$ cat config.mk
export PLATFORM = asap7
export DESIGN_NAME = pipe_skid_reg
export DESIGN_NICKNAME = d
export VERILOG_FILES = /design/src/rtl/pipe_skid_reg.sv
export SDC_FILE = /design/constraint.sdc
export NUM_CORES = 1
export LEC_CHECK = 0
export BUFFER_PORTS_ARGS = -buffer_cell BUFx4_ASAP7_75t_R
export CAP_MARGIN = 10
export CORE_ASPECT_RATIO = 0.8
export CORE_MARGIN = 1
export CORE_UTILIZATION = 60
export CORNER = BC
export DETAILED_ROUTE_END_ITERATION = 7
export GPL_TIMING_DRIVEN = 0
export PLACE_DENSITY = 0.87
export SYNTH_ARGS = -nofsm -noshare
export SYNTH_HDL_FRONTEND = slang
export SYNTH_SLANG_ARGS = --single-unit
$ cat constraint.sdc
# times in ps, capacitances in fF
create_clock -name clk -period 266 [get_ports clk]
set_input_delay 26.6 -clock clk [delete_from_list [all_inputs] [get_ports clk]]
set_output_delay 26.6 -clock clk [all_outputs]
set_load 2 [all_outputs]
$ cat src/rtl/pipe_skid_reg.sv
// Two-entry elastic pipeline register (main + skid), valid/ready on both sides, synchronous flush.
// Latency 1 cycle, 1 word/cycle; in_ready is registered-state decode only, so no out_ready->in_ready path.
module pipe_skid_reg #(
  parameter int WIDTH = 32
) (
  input  logic             clk,
  input  logic             rst,
  input  logic             in_valid,
  output logic             in_ready,
  input  logic [WIDTH-1:0] in_data,
  input  logic             flush,
  output logic             out_valid,
  input  logic             out_ready,
  output logic [WIDTH-1:0] out_data,
  output logic [1:0]       count
);

  typedef enum logic [1:0] {
    EMPTY = 2'd0,
    ONE   = 2'd1,
    FULL  = 2'd2
  } state_t;

  state_t           state_q;
  state_t           state_d;
  logic [WIDTH-1:0] main_q;
  logic [WIDTH-1:0] skid_q;
  logic             accept;
  logic             pop;

  assign accept   = in_valid & in_ready;
  assign pop      = out_valid & out_ready;
  assign out_data = main_q;

  always_ff @(posedge clk) begin
    if (!rst) begin
      state_q <= EMPTY;
    end else begin
      state_q <= state_d;
    end
  end

  always_comb begin
    state_d = state_q;
    if (flush) begin
      state_d = EMPTY;
    end else begin
      case (state_q)
        EMPTY:   if (accept) state_d = ONE;
        ONE: begin
          if (accept && !pop)      state_d = FULL;
          else if (!accept && pop) state_d = EMPTY;
        end
        FULL:    if (pop) state_d = ONE;
        default: state_d = EMPTY;
      endcase
    end
  end

  always_comb begin
    out_valid = (state_q != EMPTY);
    in_ready  = rst & (state_q != FULL);
    case (state_q)
      ONE:     count = 2'd1;
      FULL:    count = 2'd2;
      default: count = 2'd0;
    endcase
  end

  // A word accepted while one is held and not leaving goes to skid; otherwise it lands in main.
  always_ff @(posedge clk) begin
    if (!rst || flush) begin
      main_q <= '0;
      skid_q <= '0;
    end else begin
      case (state_q)
        EMPTY: if (accept) main_q <= in_data;
        ONE: begin
          if (accept && pop)       main_q <= in_data;
          else if (accept && !pop) skid_q <= in_data;
        end
        FULL:  if (pop) main_q <= skid_q;
        default: ;
      endcase
    end
  end

endmodule
==> impl_metrics.tcl, run 1 <==
set metrics [dict create \
    status "finished clean" \
    number_of_search_and_repair_iterations_in_the_first_detailed_routing_pass 3 \
    mappedNetlistNets 420 \
    crit_path_cell_trace "BUFx6f -> NAND2x1 -> BUFx2 -> AND2x2 -> BUFx4" \
    register_area_um2 19.25 \
    switchingPower_uw 181.2 \
    synth_register_bits 66 \
    number_of_routed_nets_with_antenna_violations 0 \
    top_post_synthesis_cells_by_count "AO21x1 (67), INVx1 (67), DFFHQNx1 (66)" \
    nNetsFinal 503 \
    worstMarginPinSlew_ps 38.06 \
    grt_setup_unrepaired "false" \
    critical_path.startpoint "state_q[0]" \
    synth-main-ff-cell "DFFHQNx1" \
    fmax_ghz 4.305 \
    vdd_drop_max_v 0.004203 \
    fill_cells 388 \
    power.switching_fraction_pct 26.17 \
    cts.reportedPaths.clkPinSlew_ps 24 \
    ys_seq_area_share_pct 41.03 \
    drive_gt1_share_pct 42.13 \
    core-area_um2 74.30 \
    detail_route.iter0.violations 104 \
    detailed_place.area_um2 55.89 \
    global_route_wire_length_before_repair_um 1631 \
    grt_overflow 0 \
    antenna_cells_inserted 0 \
    post-route-drc-count 0 \
    final_design_area_no_fill_um2 57.07 \
    syn_area_per_cell_um2 0.1225 \
    cts.htree.levels 3 \
    synthesis.yosys.warnings 1 \
    largest_net_degree_at_the_start_of_global_routing 11 \
    routedWlPerCell_um 1.871 \
    total_die_area_um2 117.8 \
    clockPowerShare_pct 30.3 \
    die_width_um 11.89 \
    detailed_place_hpwl_um 715.6 \
    portBuffers 72 \
    worst-path-max-fanout 10 \
    final_max_slew_viol_count 0 \
    cp_data_required_time_ps 239 \
    cell_internal_pwr_uw 511.2 \
    cts_inserted_buffers 9 \
    largest_stage_delay_on_the_critical_path_ps 49 \
    seqPwrFrac_pct 55.1 \
    timing.final.crit_share_pct 87.32 \
    hold_path.startpoint "in_data[3]" \
    power.share.combinational_pct 14.6 \
    placementRows 28 \
    cts_hold_buffers 0 \
    worstSkewPairLatency_ps 46 \
    synth.top_cells.by_area "DFFHQNx1 (41%), OA211x2 (16%), AO21x1 (12%)" \
    cell_type_of_the_slowest_stage_on_the_worst_timing_path "DFFHQNx1" \
    place.gp.congestion 0.5656 \
    finalWirelength_um 984 \
    clock-skew-final_ps 3.357 \
    multiInputGateArea_um2 21.01 \
    cts_max_path_buffers 2 \
    post_synth_inst_count 383 \
    cap_violations 0 \
    tritoncts "built" \
    numClockSinks 66 \
    synth_area_leader_cell "DFFHQNx1" \
    first_global_vias 3561 \
    post_cts_resized 0 \
    min_period_ps 232.3 \
    type_of_the_worst_setup_path "flop to output port" \
    slew_headroom_pct 88.11 \
    setup.reg_to_reg.worst_slack_ps 88 \
    type_of_element_launching_the_critical_path "flop" \
    dr_total_vias 3799 \
    critical_path_data_arrival_time_ps 206 \
    placed_cells_incl_taps 511 \
    timing.critical_path.to_type "output port" \
    reg2reg_from "state_q[0]" \
    postSynth.asyncResetShare_pct 0 \
    grt_util_all_layers_pct 10.77 \
    report.power.total_uw 692.4 \
    synth_top_area_share_pct 41.03 \
    hold_violations 0 \
    stdcell_count 526 \
    netlist_area_um2 46.90 \
    power_leakage_uw 0.03965 \
    yosys.cell_types.count 20 \
    p_per_area_nw_per_um2 12130 \
    io_pins 73 \
    initial_utilization_pct 63.13 \
    final.setup.tns_ps 0 \
    post_cts_setup_buffer_count 0 \
    clock_tree_root_driver_cell "BUFx2" \
    hold_path_class "input port to flop" \
    setup-violations-final 0 \
    avgViaCountPerCell 7.222 \
    area_growth_pct 21.67 \
    die_height_um 9.908 \
]
==> registers in the layout (all words and copies together) (netlist names) <==
signal / cells
state_q: 2
skid_q: 32
out_data: 32
==> worst paths after layout <==
check                       to  cells past startpoint
hold / removal       skid_q[3]                      2
hold reg to reg   out_data[19]                      3
setup / recovery      in_ready                      5
setup reg to reg  out_data[13]                      6
==> metrics by stage <==
| stage | hold WS (ps) | util (%) | setup WS (ps) |
|---|---|---|---|
| 2_1_floorplan | 31.40 | - | 100.4 |
| 3_3_place_gp | 52.55 | 75.22 | 88.03 |
| 3_5_place_dp | 52.41 | 75.22 | 87.72 |
| 4_1_cts | 3.514 | 76.81 | 35.12 |
| 5_1_grt | 1.228 | 76.81 | 27.17 |
| 6_report | 4.158 | 76.81 | 33.74 |
==> power by group through the flow <==
stage | Combinational (µW) | Sequential, µW | Clock (µW)
3_5_place_dp | 101 | 397 | 0
5_1_grt | 105 | 382 | 220
4_1_cts | 101 | 382 | 210
2_1_floorplan | 61.5 | 397 | 0
6_report | 101 | 382 | 210
3_3_place_gp | 100 | 397 | 0
==> cells by family after synthesis <==
group / after synthesis / share of synthesized area, %
AND/OR/NAND/NOR: 78 / 15.88
flip-flops: 66 / 41.03
buffers and inverters: 106 / 14.17
AO/OA/AOI/OAI: 133 / 28.91
==> routing by layer <==
| layer | GRT usage [%] | vias to the layer above | wire length, µm |
|---|---|---|---|
| M1 | - | 1478 | - |
| M2 | 24.92 | 1978 | 355 |
| M6 | 0 | 0 | 0 |
| M5 | 3.974 | 0 | 44 |
| M4 | 3.922 | 54 | 128 |
| M3 | 20.11 | 289 | 455 |
| M7 | 0 | - | 0 |
==> cell usage in the layout, fill, tap and decap left out <==
cell / Yosys / layout
OR4x1: 1 / 1
BUFx4f: 0 / 2
AO21x2: 1 / 1
AND2x2: 5 / 5
NAND2x2: 1 / 1
DFFHQNx1: 66 / 66
INVx2: 1 / 1
BUFx12f: 3 / 3
BUFx2: 25 / 36
OR3x2: 1 / 1
AND4x1: 32 / 32
INVx1: 67 / 67
NAND2x1: 36 / 36
BUFx4: 0 / 72
AND3x1: 1 / 1
OA211x2: 64 / 64
INVx3: 0 / 2
AO21x1: 67 / 67
AO22x1: 1 / 1
NOR3x1: 1 / 1
BUFx6f: 3 / 3
BUFx3: 6 / 6
INVx4: 1 / 1
==> area by class of cell <==
type / count / share of cell area (%)
flip-flops and latches: 66 / 33.73
well taps: 56 / 2.862
repair buffers: 72 / 12.88
clock buffers: 13 / 1.814
inverters: 69 / 5.391
clock inverters: 2 / 0.2555
multi-input cells: 211 / 36.82
plain buffers: 37 / 6.260
==> worst max-delay path: cells and delay by family (launching register included) <==
kind | cells | cell delay (ps)
AND/OR/NAND/NOR | 2 | 41
buffers and inverters | 3 | 68
flip-flops | 1 | 49
Note: power is estimated with default switching activity, not from simulation.
==> inputs of run 2 (changes only) <==
--- a/config.mk
+++ b/config.mk
@@ -7,13 +7,14 @@
 export LEC_CHECK = 0
 export BUFFER_PORTS_ARGS = -buffer_cell BUFx4_ASAP7_75t_R
 export CAP_MARGIN = 10
+export CELL_PAD_IN_SITES_DETAIL_PLACEMENT = 1
+export CELL_PAD_IN_SITES_GLOBAL_PLACEMENT = 1
 export CORE_ASPECT_RATIO = 0.8
 export CORE_MARGIN = 1
-export CORE_UTILIZATION = 60
+export CORE_UTILIZATION = 46
 export CORNER = BC
 export DETAILED_ROUTE_END_ITERATION = 7
-export GPL_TIMING_DRIVEN = 0
-export PLACE_DENSITY = 0.87
+export PLACE_DENSITY_LB_ADDON = 0.1
 export SYNTH_ARGS = -nofsm -noshare
 export SYNTH_HDL_FRONTEND = slang
 export SYNTH_SLANG_ARGS = --single-unit
==> run 2 against run 1 <==
  * Die area is 24% higher
  * First-iteration DRC count unchanged
  * Final area fell by 1.9%
  * Non-clock buffer count fell by 25
  * Maximum frequency is 3.3% lower
  * Setup slack got worse by 8.0 ps
  * Sequential share of layout area increased by 0.64 points
  * Sequential cell count unchanged
  * Total power is 17% higher
  * Final cell count down 2.9%
  * Global-route usage shrank 2.0 points
  * Register-to-register slack worse by 22 ps
==> impl_metrics.tcl, run 2 (synthesis gave the netlist of run 1 again) <==
set metrics [dict create \
    worstSkewPairLatency_ps 46 \
    post_cts_resized 0 \
    cts_inserted_buffers 9 \
    cell_type_of_the_slowest_stage_on_the_worst_timing_path "DFFHQNx1" \
    cpLargestDelayFamily "buffers and inverters" \
    p_per_area_nw_per_um2 14440 \
    antenna_cells_inserted 0 \
    area_growth_pct 19.40 \
    clock-skew-final_ps 3.031 \
    io_pins 73 \
    placementRows 33 \
    drive_gt1_share_pct 39.10 \
    cts.htree.levels 3 \
    type_of_element_launching_the_critical_path "flop" \
    setup-violations-final 0 \
    routedWlPerCell_um 2.012 \
    worst-path-max-fanout 18 \
    grt_util_all_layers_pct 8.778 \
    stdcell_count 511 \
    crit_path_cell_trace "INVx4 -> NAND2x1 -> BUFx3 -> AND2x2 -> BUFx4" \
    place.gp.congestion 0.5152 \
    total_die_area_um2 146.6 \
    cts_hold_buffers 0 \
    cap_violations 0 \
    worstMarginPinSlew_ps 84.29 \
    numClockSinks 66 \
    number_of_routed_nets_with_antenna_violations 0 \
    grt_overflow 0 \
    timing.critical_path.to_type "output port" \
    crit_buf_inv 3 \
    detailed_place_hpwl_um 655.8 \
    first_global_vias 3538 \
    finalWirelength_um 1028 \
    tritoncts "built" \
    hold_path.startpoint "out_ready" \
    most_frequent_cells_in_the_layout "BUFx4 (81), INVx1 (67), AO21x1 (67)" \
    nNetsFinal 478 \
    global_route_wire_length_before_repair_um 1666 \
    vdd_drop_max_v 0.006512 \
    avgViaCountPerCell 7.160 \
    critical_path.startpoint "state_q[1]" \
    hold_violations 0 \
    cp_data_required_time_ps 239 \
    number_of_search_and_repair_iterations_in_the_first_detailed_routing_pass 3 \
    fmax_ghz 4.163 \
    critical_path_data_arrival_time_ps 214 \
    cell_internal_pwr_uw 628.3 \
    reg2reg_from "state_q[1]" \
    largest_stage_delay_on_the_critical_path_ps 62 \
    clock_tree_root_driver_cell "BUFx4" \
    final.setup.tns_ps 0 \
    fill_cells 747 \
    die_width_um 13.29 \
    placed_cells_incl_taps 496 \
    cts.reportedPaths.clkPinSlew_ps 16 \
    post_cts_setup_buffer_count 0 \
    seqPwrFrac_pct 47.5 \
    power.switching_fraction_pct 22.30 \
    clockPowerShare_pct 40.6 \
    power_leakage_uw 0.03756 \
    cts_max_path_buffers 2 \
    hold_path_class "input port to flop" \
    final_max_slew_viol_count 0 \
    die_height_um 11.03 \
    largest_net_degree_at_the_start_of_global_routing 39 \
    min_period_ps 240.2 \
    grt_setup_unrepaired "false" \
    dr_total_vias 3659 \
    timing.final.crit_share_pct 90.31 \
    initial_utilization_pct 46.87 \
    switchingPower_uw 180.3 \
    detail_route.iter0.violations 104 \
    slew_headroom_pct 73.66 \
    status "finished clean" \
    most_frequent_standard_cell_in_the_layout_excluding_fill_and_tap_cells "BUFx4" \
    power.share.combinational_pct 11.9 \
    post-route-drc-count 0 \
    core-area_um2 100.1 \
    type_of_the_worst_setup_path "flop to output port" \
    portBuffers 72 \
]
-- run 2: cell types whose count changed in the layout (fill, tap and decap cells not counted), sizes merged --
cell | before | now
INV | 71 | 69
BUF | 122 | 99
-- run 2: final timing paths --
kind	to	slack [ps]	cells after the start
setup / recovery	in_ready	26	5
hold / removal	state_q[1]	5	3
setup reg to reg	skid_q[7]	66	5
hold reg to reg	out_data[25]	53	3
-- run 2: layout make-up --
class | count | area (µm²) | share of cell area (%)
clock buffers | 15 | 2.041 | 3.645
multi-input cells | 211 | 21.02 | 37.54
well taps | 66 | 1.925 | 3.437
repair buffers | 84 | 8.690 | 15.52
inverters | 69 | 3.076 | 5.493
flip-flops and latches | 66 | 19.25 | 34.37
-- run 2: metrics by stage --
step | worst slack, ps | area (µm²) | hold WS, ps | total power (µW) | util [%]
after global placement | 68.10 | 53.96 | 52.42 | 492.8 | 53.92
after CTS | 26.15 | 56.00 | 3.388 | 812.7 | 55.96
after detailed placement | 65.72 | 53.96 | 52.67 | 493.5 | 53.92
after floorplan | 100.4 | 46.90 | 31.40 | 458.4 | -
final | 25.77 | 56.00 | 4.995 | 808.7 | 55.96
after global routing | 18.19 | 56.00 | 2.089 | 827.8 | 55.96
-- run 2: worst min-delay path: cells and delay by family --
| kind | cells | cell delay [ps] |
|---|---|---|
| buf+inv | 2 | 25 |
| simple gates | 1 | 11 |
-- run 2: per-layer routing --
layer  wire (µm)  share of wire (%)  track usage (%)
M4            82                8.0            3.472
M2           429                 42            19.90
M5            41                4.0            3.148
M3           474                 46            16.56
M6             0                  0                0
M7             0                  0                0
-- run 2: power groups by stage --
stage	clock network [µW]	registers, µW	logic (µW)
CTS	332	384	96.3
finish	329	384	96.0
detailed placement	0	397	96.0
global placement	0	397	95.4
global route	344	384	100
floorplan	0	397	61.5
==> inputs of run 3 (changes only) <==
==> config.mk (replaced) <==
export PLATFORM = asap7
export DESIGN_NAME = pipe_skid_reg
export DESIGN_NICKNAME = d
export VERILOG_FILES = /design/src/rtl/pipe_skid_reg.sv
export SDC_FILE = /design/constraint.sdc
export NUM_CORES = 1
export LEC_CHECK = 0
export CAP_MARGIN = 10
export CELL_PAD_IN_SITES_DETAIL_PLACEMENT = 1
export CELL_PAD_IN_SITES_GLOBAL_PLACEMENT = 1
export CORE_ASPECT_RATIO = 0.8
export CORE_MARGIN = 1
export CORE_UTILIZATION = 52
export CORNER = BC
export DETAILED_ROUTE_END_ITERATION = 7
export DONT_BUFFER_PORTS = 1
export PLACE_DENSITY_LB_ADDON = 0.1
export RECOVER_POWER = 100
export SYNTH_ARGS = -nofsm -noshare
export SYNTH_HDL_FRONTEND = slang
export SYNTH_SLANG_ARGS = --single-unit
==> constraint.sdc (replaced) <==
# times in ps, capacitances in fF
create_clock -name clk -period 266 [get_ports clk]
set_input_delay 39.9 -clock clk [delete_from_list [all_inputs] [get_ports clk]]
set_output_delay 39.9 -clock clk [all_outputs]
set_load 2 [all_outputs]
==> run 3 against run 2 <==
  * Routed wire length is 3.0% lower
  * Final area down 10%
  * Setup slack worse by 5.3 ps
  * Total power down 14%
  * Via count is 6.3% lower
  * Register-to-register slack got worse by 29 ps
  * Largest power group unchanged
==> impl_metrics.tcl, run 3 (synthesis gave the netlist of run 1 again) <==
set metrics [dict create \
    die_width_um 12.62 \
    cpLargestDelayFamily "simple AND/OR/NAND/NOR gates" \
    vdd_drop_max_v 0.004502 \
    avgViaCountPerCell 7.311 \
    hold_violations 0 \
    m4_length_um 101 \
    largest_stage_delay_on_the_critical_path_ps 64 \
    worstMarginPinSlew_ps 102.1 \
    total_die_area_um2 132.4 \
    placed_cells_incl_taps 420 \
    global_route_wire_length_before_repair_um 1584 \
    p_per_area_nw_per_um2 13810 \
    dpl_worst_slack_ps 49.63 \
    die_height_um 10.49 \
    nNetsFinal 439 \
    detailed_place_hpwl_um 607.1 \
    antenna_cells_inserted 0 \
    most_frequent_cells_in_the_layout "INVx1 (67), AO21x1 (67), DFFHQNx1 (66)" \
    number_of_routed_nets_with_antenna_violations 0 \
    area_growth_pct 6.932 \
    clock-skew-final_ps 3.168 \
    routedWlPerCell_um 2.126 \
    final.setup.tns_ps 0 \
    largest_net_degree_at_the_start_of_global_routing 65 \
    initial_utilization_pct 52.95 \
    drive_gt1_share_pct 33.42 \
    type_of_the_worst_setup_path "flop to output port" \
    worst-path-max-fanout 23 \
    detail_route.iter0.violations 105 \
    m3_length_um 446 \
    cts.htree.levels 3 \
    type_of_element_launching_the_critical_path "flop" \
    first_global_vias 3227 \
    cts_inserted_buffers 9 \
    critical_path_data_arrival_time_ps 206 \
    cts_max_path_buffers 2 \
    clock_tree_root_driver_cell "BUFx2" \
    min_period_ps 245.6 \
    core-area_um2 88.59 \
    crit_path_cell_trace "INVx4 -> NAND2x1 -> AND2x2" \
    final_max_slew_viol_count 0 \
    dr_total_vias 3429 \
    placementRows 31 \
    numClockSinks 66 \
    portBuffers 0 \
    hold_path_class "input port to flop" \
    tritoncts "built" \
    crit_buf_inv 1 \
    cp_data_required_time_ps 226 \
    cts.reportedPaths.clkPinSlew_ps 23 \
    status "finished clean" \
    worstSkewPairLatency_ps 45 \
    grt_util_all_layers_pct 9.181 \
    timing.final.crit_share_pct 92.32 \
    finish.utilization_pct 56.62 \
    number_of_search_and_repair_iterations_in_the_first_detailed_routing_pass 3 \
    finalWirelength_um 997 \
    post_cts_setup_buffer_count 0 \
    io_pins 73 \
    cell_type_of_the_slowest_stage_on_the_worst_timing_path "DFFHQNx1" \
    post_cts_resized 0 \
    grt_setup_unrepaired "false" \
    power_leakage_uw 0.03155 \
    post-route-drc-count 0 \
    final_design_area_no_fill_um2 50.16 \
    drt-m2-wl_um 393 \
    setup-violations-final 0 \
    cap_violations 0 \
    final.setup.worst_slack_ps 20.43 \
    timing.critical_path.to_type "output port" \
    grt_overflow 0 \
    stdcell_count 469 \
    detailed_place.area_um2 46.38 \
    place.gp.congestion 0.5233 \
    slew_headroom_pct 68.09 \
    fmax_ghz 4.072 \
]
-- run 3: metrics by stage --
step	hold WS, ps	power, µW
6_report	7.051	692.7
3_3_place_gp	46.57	460.7
2_1_floorplan	44.70	458.4
4_1_cts	0.02713	691.6
3_5_place_dp	47.05	461.1
5_1_grt	3.846	712.3
-- run 3: final timing paths --
check | startpoint | to | slack, ps | depth (start not counted)
setup / recovery | state_q[1] | in_ready | 20 | 3
setup reg to reg | state_q[1] | skid_q[28] | 37 | 5
hold reg to reg | skid_q[16] | skid_q[16] | 57 | 2
hold / removal | in_valid | state_q[1] | 7 | 2
-- run 3: power breakdown --
part | switching (µW) | leakage (µW) | internal, µW
Clock | 132 | 0.000973 | 104
Combinational | 37.0 | 0.0197 | 36.4
Sequential | 3.70 | 0.0109 | 379
Total | 173 | 0.0315 | 520
-- run 3: what timing repair did --
| item | in CTS | in global routing |
|---|---|---|
| hold buffers | 16 | 17 |
| endpoints found under the setup margin | 0 | 0 |
| hold endpoints to repair | 16 | 17 |
-- run 3: metal layers --
layer / share of wire (%) / vias up / GRT usage (%)
M3: 45 / 190 / 17.31
M1: - / 1351 / -
M4: 10 / 56 / 3.794
M7: 0 / - / 0
M2: 39 / 1832 / 20.27
M6: 0 / 0 / 0
M5: 5.6 / 0 / 3.652
-- run 3: area by class of cell --
type,instances,area (µm²)
Multi-Input combinational cell,211,21.02
Clock buffer,15,1.341
Fill cell,651,38.43
Sequential cell,66,19.25
Inverter,69,3.076
Tap cell,62,1.808
Timing Repair Buffer,45,3.587
Clock inverter,1,0.07290
-- run 3: worst reg2reg max path, delay by kind of cell, from the launching register on --
family                 cells  stage delay, ps
AOI/OAI and AO/OA          1              22
buffers and inverters      2              57
DFF                        1              64
and+or+nand+nor            2              79
